File: src/rtl/dq_cal_pkg.sv
// Shared types and constants for the DQ read-capture tap calibration.
// Training pattern and FSM encoding used by dq_tap_cal and its sampler.
package dq_cal_pkg;

  localparam logic PAT_Q1 = 1'b1;
  localparam logic PAT_Q2 = 1'b0;

  typedef enum logic [3:0] {
    ST_IDLE,
    ST_ZERO,
    ST_SETTLE,
    ST_SAMPLE,
    ST_EVAL,
    ST_STEP,
    ST_PARKRST,
    ST_PARKINC,
    ST_FAILRST,
    ST_FIN
  } calState_t;

  function automatic logic patMatch(
    input logic q1,
    input logic q2,
    input logic inv
  );
    if (inv) return (q1 == ~PAT_Q1) && (q2 == ~PAT_Q2);
    return (q1 == PAT_Q1) && (q2 == PAT_Q2);
  endfunction

endpackage

File: src/rtl/dq_tap_cal_if.sv
// IOB-side bundle for one DQ lane: ISERDES data in, IDELAY control out.
// master = calibration logic, slave = IOB / IDELAY.
interface dq_tap_cal_if;

  logic IserdesQ1;
  logic IserdesQ2;
  logic DlyInc;
  logic DlyReset;

  modport master (
    input  IserdesQ1,
    input  IserdesQ2,
    output DlyInc,
    output DlyReset
  );

  modport slave (
    output IserdesQ1,
    output IserdesQ2,
    input  DlyInc,
    input  DlyReset
  );

endinterface

File: src/rtl/dq_cal_sampler.sv
// Per-tap settle timer and consecutive-match counter.
// Emits a single pass or fail strobe for each tap under test.
module dq_cal_sampler #(
  parameter int SETTLE_CYC = 8,
  parameter int SAMPLES    = 16
) (
  input  logic MCLK90,
  input  logic Reset_n,
  input  logic settleEn,
  input  logic sampleEn,
  input  logic match,
  output logic settleDone,
  output logic passStb,
  output logic failStb
);

  localparam int SW = $clog2(SETTLE_CYC + 1);
  localparam int MW = $clog2(SAMPLES + 1);

  logic [SW-1:0] settleCnt;
  logic [MW-1:0] matchCnt;

  // settle timer runs only while the FSM waits after a tap change
  always_ff @(posedge MCLK90) begin
    if (!Reset_n)      settleCnt <= '0;
    else if (!settleEn) settleCnt <= '0;
    else               settleCnt <= settleCnt + SW'(1);
  end

  // any mismatch restarts the run of consecutive good samples
  always_ff @(posedge MCLK90) begin
    if (!Reset_n)               matchCnt <= '0;
    else if (!sampleEn || !match) matchCnt <= '0;
    else                        matchCnt <= matchCnt + MW'(1);
  end

  assign settleDone = settleEn &&
    (settleCnt == SW'(SETTLE_CYC - 1));
  assign passStb = sampleEn && match &&
    (matchCnt == MW'(SAMPLES - 1));
  assign failStb = sampleEn && !match;

endmodule

File: src/rtl/dq_tap_cal.sv
// Read-capture tap calibration for one DQ lane: sweep IDELAY, centre on eye.
// Optional DQ_CAL_SWAP_DETECT_EN accepts inverted Q1/Q2 phase, adds Swapped.
module dq_tap_cal
  import dq_cal_pkg::*;
#(
  parameter int MAX_TAP    = 63,
  parameter int TAPW       = 6,
  parameter int SETTLE_CYC = 8,
  parameter int SAMPLES    = 16
) (
  input  logic            MCLK90,
  input  logic            Reset_n,
  input  logic            Start,
  dq_tap_cal_if.master    iob,
  output logic            Busy,
  output logic            Done,
  output logic            Fail,
  output logic [TAPW-1:0] TapValue,
  output logic [TAPW:0]   EyeWidth
`ifdef DQ_CAL_SWAP_DETECT_EN
  ,
  output logic            Swapped
`endif
);

  calState_t state, nxt;

  logic dlyInc, dlyRst;
  logic match;
  logic settleDone, passStb, failStb;

  logic            tapPass;
  logic            leftVld;
  logic            finOk;
  logic [TAPW-1:0] leftR;
  logic [TAPW-1:0] centreR;
  logic [TAPW-1:0] parkCnt;

  logic            atMax, closed, anyPass;
  logic [TAPW-1:0] leftEff, rightEff;
  logic [TAPW-1:0] spanW, centreW;
  logic [TAPW:0]   eyeW;

`ifdef DQ_CAL_SWAP_DETECT_EN
  logic lockVld, lockInv, tapInv, phaseInv;

  // unlocked: follow the phase seen at the end of settle
  always_comb begin
    phaseInv = lockVld ? lockInv : tapInv;
    match = patMatch(iob.IserdesQ1, iob.IserdesQ2, phaseInv);
  end
`else
  // only the nominal training phase counts
  always_comb begin
    match = patMatch(iob.IserdesQ1, iob.IserdesQ2, 1'b0);
  end
`endif

  dq_cal_sampler #(
    .SETTLE_CYC (SETTLE_CYC),
    .SAMPLES    (SAMPLES)
  ) sampler (
    .MCLK90     (MCLK90),
    .Reset_n    (Reset_n),
    .settleEn   (state == ST_SETTLE),
    .sampleEn   (state == ST_SAMPLE),
    .match      (match),
    .settleDone (settleDone),
    .passStb    (passStb),
    .failStb    (failStb)
  );

  // window bookkeeping evaluated once per tap
  always_comb begin
    atMax    = (TapValue == TAPW'(MAX_TAP));
    closed   = (leftVld && !tapPass) || atMax;
    anyPass  = leftVld || tapPass;
    leftEff  = leftVld ? leftR : TapValue;
    rightEff = tapPass ? TapValue : TapValue - TAPW'(1);
    spanW    = rightEff - leftEff;
    centreW  = leftEff + (spanW >> 1);
    eyeW     = {1'b0, spanW} + (TAPW + 1)'(1);
  end

  // FSM state register
  always_ff @(posedge MCLK90) begin
    if (!Reset_n) state <= ST_IDLE;
    else          state <= nxt;
  end

  // next state and IDELAY strobes
  always_comb begin
    nxt    = state;
    dlyInc = 1'b0;
    dlyRst = 1'b0;
    unique case (state)
      ST_IDLE: begin
        if (Start) nxt = ST_ZERO;
      end
      ST_ZERO: begin
        dlyRst = 1'b1;
        nxt    = ST_SETTLE;
      end
      ST_SETTLE: begin
        if (settleDone) nxt = ST_SAMPLE;
      end
      ST_SAMPLE: begin
        if (passStb || failStb) nxt = ST_EVAL;
      end
      ST_EVAL: begin
        if (!closed)      nxt = ST_STEP;
        else if (anyPass) nxt = ST_PARKRST;
        else              nxt = ST_FAILRST;
      end
      ST_STEP: begin
        dlyInc = 1'b1;
        nxt    = ST_SETTLE;
      end
      ST_PARKRST: begin
        dlyRst = 1'b1;
        nxt    = (centreR == '0) ? ST_FIN : ST_PARKINC;
      end
      ST_PARKINC: begin
        dlyInc = 1'b1;
        if (parkCnt == TAPW'(1)) nxt = ST_FIN;
      end
      ST_FAILRST: begin
        dlyRst = 1'b1;
        nxt    = ST_FIN;
      end
      ST_FIN: begin
        nxt = ST_IDLE;
      end
      default: nxt = ST_IDLE;
    endcase
  end

  assign iob.DlyInc   = dlyInc;
  assign iob.DlyReset = dlyRst;
  assign Busy         = (state != ST_IDLE);

  // tap tracking, window registers and sticky result flags
  always_ff @(posedge MCLK90) begin
    if (!Reset_n) begin
      TapValue <= '0;
      EyeWidth <= '0;
      Done     <= 1'b0;
      Fail     <= 1'b0;
      tapPass  <= 1'b0;
      leftVld  <= 1'b0;
      leftR    <= '0;
      centreR  <= '0;
      parkCnt  <= '0;
      finOk    <= 1'b0;
    end else begin
      unique case (state)
        ST_IDLE: begin
          if (Start) begin
            Done     <= 1'b0;
            Fail     <= 1'b0;
            EyeWidth <= '0;
            leftVld  <= 1'b0;
          end
        end
        ST_ZERO: TapValue <= '0;
        ST_SAMPLE: begin
          if (passStb)      tapPass <= 1'b1;
          else if (failStb) tapPass <= 1'b0;
        end
        ST_EVAL: begin
          if (tapPass && !leftVld) begin
            leftVld <= 1'b1;
            leftR   <= TapValue;
          end
          if (closed) finOk <= anyPass;
          if (closed && anyPass) begin
            centreR  <= centreW;
            EyeWidth <= eyeW;
          end
        end
        ST_STEP: TapValue <= TapValue + TAPW'(1);
        ST_PARKRST: begin
          TapValue <= '0;
          parkCnt  <= centreR;
        end
        ST_PARKINC: begin
          TapValue <= TapValue + TAPW'(1);
          parkCnt  <= parkCnt - TAPW'(1);
        end
        ST_FAILRST: begin
          TapValue <= '0;
          EyeWidth <= '0;
        end
        ST_FIN: begin
          Done <= finOk;
          Fail <= !finOk;
        end
        default: ;
      endcase
    end
  end

`ifdef DQ_CAL_SWAP_DETECT_EN
  // lock the phase on the first passing tap of a run
  always_ff @(posedge MCLK90) begin
    if (!Reset_n) begin
      lockVld <= 1'b0;
      lockInv <= 1'b0;
      tapInv  <= 1'b0;
      Swapped <= 1'b0;
    end else begin
      if (state == ST_IDLE && Start) begin
        lockVld <= 1'b0;
        lockInv <= 1'b0;
        Swapped <= 1'b0;
      end
      if (state == ST_SETTLE)
        tapInv <= patMatch(iob.IserdesQ1, iob.IserdesQ2, 1'b1);
      if (state == ST_EVAL && tapPass && !lockVld) begin
        lockVld <= 1'b1;
        lockInv <= tapInv;
      end
      if (state == ST_FIN) Swapped <= finOk && lockInv;
    end
  end
`endif

endmodule

File: src/flat_wrapper.sv
// flat-port wrapper written by rule: the top's interface ports become plain ports
module dq_tap_cal_flat import dq_cal_pkg::*;
#(
  parameter int MAX_TAP    = 63,
  parameter int TAPW       = 6,
  parameter int SETTLE_CYC = 8,
  parameter int SAMPLES    = 16
)
  (MCLK90, Reset_n, Start, Busy, Done, Fail, TapValue, EyeWidth, iob_IserdesQ1, iob_IserdesQ2, iob_DlyInc, iob_DlyReset);
  dq_tap_cal_if iob_i ();
  input  logic MCLK90;
  input  logic Reset_n;
  input  logic Start;
  output logic Busy;
  output logic Done;
  output logic Fail;
  output logic [TAPW-1:0] TapValue;
  output logic [TAPW:0] EyeWidth;
  input wire logic [$bits(iob_i.IserdesQ1)-1:0] iob_IserdesQ1;
  input wire logic [$bits(iob_i.IserdesQ2)-1:0] iob_IserdesQ2;
  output wire logic [$bits(iob_i.DlyInc)-1:0] iob_DlyInc;
  output wire logic [$bits(iob_i.DlyReset)-1:0] iob_DlyReset;
  assign iob_i.IserdesQ1 = iob_IserdesQ1;
  assign iob_i.IserdesQ2 = iob_IserdesQ2;
  assign iob_DlyInc = iob_i.DlyInc;
  assign iob_DlyReset = iob_i.DlyReset;
  dq_tap_cal #(.MAX_TAP(MAX_TAP), .TAPW(TAPW), .SETTLE_CYC(SETTLE_CYC), .SAMPLES(SAMPLES)) u_core (.MCLK90(MCLK90), .Reset_n(Reset_n), .Start(Start), .iob(iob_i), .Busy(Busy), .Done(Done), .Fail(Fail), .TapValue(TapValue), .EyeWidth(EyeWidth));
endmodule
File: config.mk
export PLATFORM = ihp-sg13g2
export DESIGN_NAME = dq_tap_cal_flat
export DESIGN_NICKNAME = d
export VERILOG_FILES = /design/src/rtl/dq_cal_pkg.sv /design/src/rtl/dq_tap_cal_if.sv /design/src/rtl/dq_cal_sampler.sv /design/src/rtl/dq_tap_cal.sv /design/src/flat_wrapper.sv
export SDC_FILE = /design/constraint.sdc
export NUM_CORES = 1
export LEC_CHECK = 0
export ABC_AREA = 1
export BUFFER_PORTS_ARGS = -buffer_cell sg13g2_buf_4
export CORE_MARGIN = 20
export CORE_UTILIZATION = 40
export CTS_CLUSTER_SIZE = 6
export DETAILED_ROUTE_END_ITERATION = 6
export PLACE_DENSITY_LB_ADDON = 0.08
export SYNTH_ARGS = -nofsm -noshare
export SYNTH_HDL_FRONTEND = slang
export SYNTH_HIERARCHICAL = 1
export SYNTH_SLANG_ARGS = --single-unit
File: constraint.sdc
create_clock -name MCLK90 -period 2.5 [get_ports MCLK90]
set_clock_uncertainty 0.15 [all_clocks]
set_input_delay 0.5 -clock MCLK90 [delete_from_list [all_inputs] [get_ports MCLK90]]
set_output_delay 0.5 -clock MCLK90 [all_outputs]
set_load 0.05 [all_outputs]
==> flow_summary.ini, run 1 <==
[detailed_routing]
drt_iter0_drc = 134
vias_per_cell = 5.44
wl_um = 9790
vias = 2747
antenna_left = 0
wire_per_inst_um = 19.4
firstDrtPassIters = 4
drc = 0

[cts]
cts_hold_buf = 0
postCtsSetupRepairBufs = 0
clock-sinks = 49
cts-htree-levels = 3
clkLatencyLatePin_ps = 240
clockBufferDepth = 2
numCtsBuffers = 9
clk_pin_slew_ps = 50
post_cts_resized = 0
cts_tree = done
cts_root_buf = buf_4

[global_routing]
antenna_found_initial = 0
track_usage_pct = 5.60
gr-total-overflow = 0
grt_max_degree = 9
grt_pass1_vias = 2815
grt_pass1_wl_um = 15800

[min_path]
hold_path_class = register to register

[critical_path]
critical_path.cell_chain = buf_1 -> inv_4 -> o21ai_1 -> nand2_1 -> a21oi_1 -> xnor2_1 -> nor2_1 -> inv_1 -> nor2_1 -> inv_1 -> nor2_1 -> inv_1 -> nor2_1 -> nor2_1 -> o21ai_1 -> a21oi_1
critical_path_class = register to register
critPathMaxStageDelay_ps = 260
critPathCaptureType = register
cp_slowest_cell = dfrbpq_1
required_ps = 2470
crit_path_start_kind = register
path_max_fanout = 7
arrival_ps = 2170
crit_top_cell = nor2_1

[power]
power_switching_uw = 559
p_int_uw = 1410
power_density_nw_per_um2 = 312
power_frac_seq_pct = 57.0
ir_worst_vdd_mv = 4.23
netSwitchingFraction_pct = 28.3
clock_power_share_pct = 16.8
combPwrFrac_pct = 26.2
power.leakage_uw = 0.455

[floorplanning]
n_tap_cell = 0
initial_core_util_pct = 41.6
io_pins = 23
die_x_um = 158
die_h_um = 158
die-area_um2 = 24900
core_area_um2 = 13300
placement_rows = 30

[synthesis]
syn_area_per_cell_um2 = 13.3
synthTopCellsByArea = dfrbpq_1 (43%), a21oi_1 (8.2%), nor2_1 (7.5%), nand2_1 (6.8%), inv_1 (6.6%)
yosys_warnings = 5
synth_area_um2 = 5550
netlist.area_leader.share_pct = 43.2
synth_common_cells = inv_1 (67), nor2_1 (57), nand2_1 (52), a21oi_1 (50), dfrbpq_1 (49)
synth_most_common_cell = inv_1
yosysTopAreaCell = dfrbpq_1
yosysUniqueCellTypes = 29
yosys_most_used_dff = dfrbpq_1
synth_cells = 418
synth_seq_area_share_pct = 43.2
ys_seq_elements = 49

[final_layout]
fin_area_um2 = 6340
layout-drive-gt1-share_pct = 9.50
diodes = 0
area_growth_syn_to_layout_pct = 14.2
nets = 505

[sta]
finalHoldViolCount = 0
rsz0062_at_grt = false
drv_fanout = 0
finalSetupViolCount = 0
hold_slack_ps = 123
period_needed_ps = 2210
fmax_mhz = 453
setup_ws_ps = 294
slew_violations = 0
slew_headroom_pct = 84.8
period_share_pct = 88.2
setup_tns_ps = 0
worstMarginPinSlew_ps = 380

[placement]
portBuffers = 22
dp_slack_ps = 293
place_congestion = 0.479
dpl.hpwl_um = 7790
place_area_um2 = 6170

[status]
status = finished clean

[flow_run]
drv_cap = 0
worst paths after layout:
check                                    from                           to  slack, ps  cells after the start
setup / recovery           u_core/TapValue[0]           u_core/EyeWidth[5]        290                     16
hold / removal    u_core/sampler/settleCnt[0]  u_core/sampler/settleCnt[0]        120                      1
setup reg to reg           u_core/TapValue[0]           u_core/EyeWidth[5]        290                     16
hold reg to reg   u_core/sampler/settleCnt[0]  u_core/sampler/settleCnt[0]        120                      1
placed cells by master (no fill, tap or decap), drive strengths merged:
cell and count:
xor2 3, a22oi 5, o21ai 33, nor3 19, a221oi 4, tiehi 49
a21o 1, nand2 60, nor2b 10, a21oi 51, inv 75, nor4 2
xnor2 17, nand3 12, nand2b 8, dfrbpq 49, nand3b 4, nand4 1
buf 42, nor2 60
worst max-delay path, delay by kind of cell, from the launching register on:
kind            cells  cell delay (ps)
flops               1              260
compound gates      4              510
buf+inv             5              390
xor+xnor            1              160
simple gates        6              610
metrics by stage:
stage          util (%)  power, uW  std cells
3_3_place_gp       46.3       1660        489
4_1_cts            47.5       1990        505
5_1_grt            47.5       2080        505
2_1_floorplan         -       1530        465
6_report           47.5       1970        505
3_5_place_dp       46.3       1660        489
power groups by stage:
stage	Clock, uW	Sequential, uW	Combinational (uW)
floorplan	0	1150	380
global placement	0	1140	517
detailed placement	0	1140	516
CTS	343	1130	519
global route	372	1130	577
finish	331	1130	517
layer usage:
layer   routed length [um]  part of all wire [%]  global-route usage, %  up-vias
Metal1                   -                     -                      -     1501
Metal2                5060                    52                   13.0     1209
Metal3                4520                    46                   9.73       37
Metal4                 203                   2.1                      0        0
Metal5                   0                     0                      0        -
final cells by class:
class / instances / area (um2)
Clock inverter: 7 / 38.1
Timing Repair Buffer: 33 / 399
Multi-Input combinational cell: 290 / 2640
Sequential cell: 49 / 2400
Fill cell: 821 / 7000
Clock buffer: 9 / 131
Inverter: 68 / 376
Tie cell: 49 / 356
registers in the layout (all words and copies together), names as in the netlist:
| signal | cells |
|---|---|
| u_core/tapPass | 1 |
| u_core/centreR | 6 |
| u_core/TapValue | 6 |
| u_core/Done | 1 |
| u_core/parkCnt | 6 |
| u_core/leftVld | 1 |
| u_core/EyeWidth | 7 |
| u_core/finOk | 1 |
| u_core/sampler/settleCnt | 4 |
| u_core/sampler/matchCnt | 5 |
| u_core/state | 4 |
| u_core/leftR | 6 |
| u_core/Fail | 1 |
cells by family after synthesis:
logic type	after synthesis	share of synthesized area (%)
DFF	49	43.2
other	2	0.261
xor gates and xnor gates	20	5.23
and+or+nand+nor	176	26.2
buffers and inverters	77	8.95
AOI/OAI and AO/OA	94	16.1
No activity file was read; power rests on OpenSTA's default activity.
==> inputs of run 2 (changes only) <==
Settings changed: CAP_MARGIN from default to 20.
Clock period 2.5 ns to 2.2 ns, I/O delays scaled along.
==> run 2 against run 1 <==
Worst setup slack got worse by 27 ps. First-iteration DRC count rose by 30%. Utilization rose by 0.53 points. Non-clock buffer count rose by 8. Global-route usage barely moved. Final cell count rose by 1.6%. Sequential share of layout area fell by 0.33 points. Worst hold slack improved by 1.2 ps. Combinational power rose by 13%. Critical endpoint unchanged. Largest cell class unchanged.
==> flow_summary.ini, run 2 (synthesis gave the netlist of run 1 again) <==
[sta]
finalHoldViolCount = 0
period_share_pct = 87.9
setup_ws_ps = 267
fmax_mhz = 517
period_needed_ps = 1930
slew_headroom_pct = 86.3
rsz0062_at_grt = false
drv_fanout = 0
slew_violations = 0
finalSetupViolCount = 0
worstMarginPinSlew_ps = 344
setup_tns_ps = 0

[global_routing]
grt_pass1_vias = 2783
gr-total-overflow = 0
grt_max_degree = 9
grt_pass1_wl_um = 15800
antenna_found_initial = 0
track_usage_pct = 5.59

[detailed_routing]
wire_per_inst_um = 18.5
vias = 2744
wl_um = 9500
vias_per_cell = 5.35
metal3_length_um = 4200
drt_iter0_drc = 174
drc = 0
antenna_left = 0
metal4_length_um = 132
firstDrtPassIters = 4
wl_metal2_um = 5170

[min_path]
hold_path_class = register to register

[critical_path]
path_max_fanout = 8
cp_slowest_cell = xnor2_1
critPathMaxStageDelay_ps = 230
crit_top_cell = nor2_1
crit_path_start_kind = register
required_ps = 2180
cp.buffers_inverters = 4
critical_path.cell_chain = buf_1 -> o21ai_1 -> xnor2_1 -> xnor2_1 -> nor2_1 -> inv_1 -> nor2_1 -> inv_1 -> nor2_1 -> inv_1 -> nor2_1 -> nor2_1 -> o21ai_1 -> a21oi_1
crit_family = simple AND/OR/NAND/NOR gates
critical_path_class = register to register
arrival_ps = 1910
critPathCaptureType = register

[final_layout]
mostFrequentLayoutCells = inv_1 (74), nor2_1 (57), nand2_1 (52)
fillers = 845
layout-drive-gt1-share_pct = 10.3
mostFrequentLayoutCell = inv_1
diodes = 0
final_core_utilization_pct = 48.1
layoutNonFillerInstCount = 513
largest-register = u_core/EyeWidth
area_growth_syn_to_layout_pct = 15.5
largest_register_ffs = 7
nets = 513

[cts]
clkLatencyLatePin_ps = 240
clockBufferDepth = 2
cts-htree-levels = 3
numCtsBuffers = 9
cts_root_buf = buf_4
clock-sinks = 49
cts_tree = done
clk_pin_slew_ps = 50
cts_hold_buf = 0

[floorplanning]
die_x_um = 158
initial_core_util_pct = 41.6
io_pins = 23
n_tap_cell = 0
die-area_um2 = 24900
core_area_um2 = 13300
die_h_um = 158
placement_rows = 30

[placement]
portBuffers = 22
placed_cells = 494
place_congestion = 0.477
dp_slack_ps = 173
dpl.hpwl_um = 7630

[power]
power_density_nw_per_um2 = 348
power.leakage_uw = 0.447
ir_worst_vdd_mv = 5.79

[flow_run]
drv_cap = 0

[status]
status = finished clean
==> run 2: cell count changes in the layout (fill, tap and decap cells not counted) <==
| cell | before | now |
|---|---|---|
| a21oi_1 | 50 | 49 |
| buf_1 | 11 | 18 |
| buf_2 | 0 | 1 |
| dfrbpq_2 | 0 | 3 |
| a21oi_2 | 1 | 2 |
| dfrbpq_1 | 49 | 46 |
==> run 2: per-stage QoR <==
step | hold WS, ps | cell area, um2 | power, uW
global route | 150 | 6410 | 2380
floorplan | 95.8 | 5890 | 1740
finish | 124 | 6410 | 2230
CTS | 128 | 6380 | 2250
global placement | 113 | 6210 | 1870
detailed placement | 113 | 6210 | 1880
==> run 2: final timing paths <==
check                                            startpoint                     endpoint  slack, ps  depth (start not counted)
worst max register to register               u_core/leftVld           u_core/EyeWidth[5]        270                         14
worst min-delay path            u_core/sampler/settleCnt[0]  u_core/sampler/settleCnt[0]        120                          1
worst min register to register  u_core/sampler/settleCnt[0]  u_core/sampler/settleCnt[0]        120                          1
worst max-delay path                         u_core/leftVld           u_core/EyeWidth[5]        270                         14
==> run 2: area by class of cell <==
class                   count  area (um2)  area share (%)
repair buffers             41         459            7.16
tie cells                  49         356            5.55
multi-input cells         290        2650            41.3
clock inverters             7        38.1           0.594
inverters                  68         376            5.86
flip-flops and latches     49        2410            37.5
clock buffers               9         131            2.04
==> run 2: what timing repair did <==
item	CTS	global route
setup endpoints to repair	0	4
resized for setup	0	4
setup buffers	0	3
==> run 2: where the power goes <==
| group | internal (uW) | switching, uW |
|---|---|---|
| clock | 160 | 209 |
| combinational | 193 | 389 |
| sequential | 1260 | 22.5 |
==> run 2: routing by layer <==
layer	up-vias	share of wire, %	global-route usage (%)
Metal1	1524	-	-
Metal2	1191	54	13.5
Metal3	29	44	9.30
Metal4	0	1.4	0
Metal5	-	0	0
==> run 2: worst register-to-register path, stage by stage (launching register included) <==
cell	delay (ps)
dfrbpq_2	220
buf_1	120
o21ai_1	200
xnor2_1	230
xnor2_1	150
nor2_1	80
inv_1	60
nor2_1	90
inv_1	80
nor2_1	100
inv_1	60
nor2_1	90
nor2_1	50
o21ai_1	40
a21oi_1	80
==> inputs of run 3 (changes only) <==
Settings changed: CAP_MARGIN 20 to default, PLACE_DENSITY from default to 0.6, PLACE_DENSITY_LB_ADDON 0.08 to default, SYNTH_HIERARCHICAL 1 to default.
==> run 3 against run 2 <==
First-iteration DRC count fell by 33%. Worst hold slack improved by 0.60 ps. Sequential share of layout area rose by 0.38 points. Sequential power barely moved. Flip-flop and latch count did not move. Critical path depth rose by 3. Total power fell by 2.4%. Clock-buffer cell count did not move. Global-route usage rose by 0.21 points. Clock power barely moved. Cell area fell by 1.1%. Largest cell class unchanged.
==> flow_summary.ini, run 3 <==
[status]
status = finished clean

[cts]
numCtsBuffers = 9
cts-htree-levels = 3
clock-sinks = 49
clkLatencyLatePin_ps = 230
clk_pin_slew_ps = 50
clockBufferDepth = 2
cts_tree = done
cts_hold_buf = 0
cts_root_buf = buf_4

[power]
ir_worst_vdd_mv = 3.08
power_density_nw_per_um2 = 344
power.leakage_uw = 0.439

[synthesis]
syn_area_per_cell_um2 = 13.2
ys_seq_elements = 49
synth_area_um2 = 5440
synth_common_cells = nand2_1 (72), inv_1 (64), dfrbpq_1 (49), nor2_1 (48), a21oi_1 (41)
yosysUniqueCellTypes = 30
yosys_warnings = 1
yosys_most_used_dff = dfrbpq_1
synthTopCellsByArea = dfrbpq_1 (44%), nand2_1 (9.6%), a21oi_1 (6.8%), inv_1 (6.4%), nor2_1 (6.4%)
synth_seq_area_share_pct = 44.1
synth_most_common_cell = nand2_1
netlist.area_leader.share_pct = 44.1
synth_cells = 411
yosysTopAreaCell = dfrbpq_1

[critical_path]
path_max_fanout = 5
r2r_slack_ps = 210
crit_family = simple AND/OR/NAND/NOR gates
cp.buffers_inverters = 2
required_ps = 2170
critPathMaxStageDelay_ps = 230
critical_path.cell_chain = inv_1 -> o21ai_1 -> inv_1 -> xnor2_1 -> o21ai_1 -> nand2_1 -> nand2_1 -> nand2_2 -> nand2_1 -> nand2_1 -> nand3_1 -> nand2_1 -> nand2_1 -> nand2_1 -> nand2_1 -> nor2b_1 -> nor2b_2
cp_slowest_cell = dfrbpq_1
crit_top_cell = nand2_1
critPathCaptureType = register
arrival_ps = 1970
critical_path_class = register to register
crit_path_start_kind = register

[placement]
portBuffers = 22
place_congestion = 0.481
dpl.hpwl_um = 7890

[final_layout]
largest_register_ffs = 7
area_growth_syn_to_layout_pct = 16.5
mostFrequentLayoutCells = inv_1 (71), nand2_1 (70), tiehi (49)
mostFrequentLayoutCell = inv_1
nets = 507
layout-drive-gt1-share_pct = 9.07
final_core_utilization_pct = 48.1
fillers = 840
largest-register = u_core.EyeWidth
diodes = 0

[floorplanning]
n_tap_cell = 0
die_x_um = 157
die_h_um = 157
io_pins = 23
placement_rows = 30
core_area_um2 = 13200
die-area_um2 = 24500
initial_core_util_pct = 41.3

[global_routing]
grt_pass1_vias = 2725
antenna_found_initial = 0
track_usage_pct = 5.81
top_usage_layer = Metal2
grt_use_metal4_pct = 0
grt_max_degree = 9
gr-total-overflow = 0
grt_use_metal3_pct = 9.56
grt_pass1_wl_um = 16200
gr-usage-metal2_pct = 14.2

[sta]
finalHoldViolCount = 0
setup_tns_ps = 0
worstMarginPinSlew_ps = 359
slew_violations = 0
period_needed_ps = 1990
drv_fanout = 0
hold_slack_ps = 125
slew_headroom_pct = 85.7
period_share_pct = 90.5
fmax_mhz = 502
finalSetupViolCount = 0

[detailed_routing]
drc = 0
drt_iter0_drc = 116
wl_um = 9890
wire_per_inst_um = 19.5
vias = 2771
antenna_left = 0
firstDrtPassIters = 4
vias_per_cell = 5.47

[flow_run]
drv_cap = 0

[min_path]
hold_path_class = register to register
==> run 3: cell count changes in the layout (fill, tap and decap cells not counted), moves of 5 or more <==
cell     previous run  this run
nand2_1            52        70
nor2_1             57        48
nor3_1             18        11
nand3_1            12        18
nand2_2             8         3
a21oi_1            49        41
==> run 3: layout make-up <==
cell class / count / area [um2] / area share, %
inverter: 64 / 348 / 5.49
sequential: 49 / 2400 / 37.9
clock buffer: 9 / 131 / 2.06
multi-input combinational: 288 / 2600 / 41.1
clock inverter: 7 / 38.1 / 0.601
tie: 49 / 356 / 5.61
timing repair buffer: 41 / 461 / 7.27
==> run 3: per-layer routing <==
metal   wire [um]  part of all wire [%]  vias to the layer above
Metal4        142                   1.4                        5
Metal1          -                     -                     1501
Metal3       4390                    44                       41
Metal2       5330                    54                     1224
Metal5         22                  0.22                        -
==> run 3: what timing repair did <==
item	4_1_cts	5_1_grt
setup buffers	0	6
setup endpoints to repair	0	9
gates resized for setup	0	5
==> run 3: cell families (layout without fill, tap and decap cells) <==
family                 count (synthesis)  count (layout)  synth area share (%)
AO/OA/AOI/OAI                         91              91                  16.3
XOR/XNOR                              19              19                  5.07
other                                  1              49                 0.133
flip-flops                            49              49                  44.1
buffers and inverters                 73             121                  8.07
AND/OR/NAND/NOR                      178             178                  26.3
==> run 3: power by group <==
group / switching, uW / internal, uW / total [uW]
Combinational: 359 / 180 / 539
Sequential: 24.6 / 1250 / 1270
Clock: 208 / 161 / 369
Total: 591 / 1590 / 2180
==> run 3: final timing paths <==
check | startpoint | endpoint | depth (start not counted)
min reg2reg | u_core.sampler.settleCnt[0] | u_core.sampler.settleCnt[0] | 1
max | u_core.TapValue[2] | u_core.centreR[5] | 17
min | u_core.sampler.settleCnt[0] | u_core.sampler.settleCnt[0] | 1
max reg2reg | u_core.TapValue[2] | u_core.centreR[5] | 17
==> run 3: metrics by stage <==
step	instances	total power [uW]	cell area [um2]	worst slack [ps]
after floorplan	459	1680	5790	247
after global placement	485	1820	6120	160
after detailed placement	485	1820	6120	45.2
final	507	2180	6340	209
after CTS	501	2190	6290	24.6
after global routing	507	2300	6340	-18.4
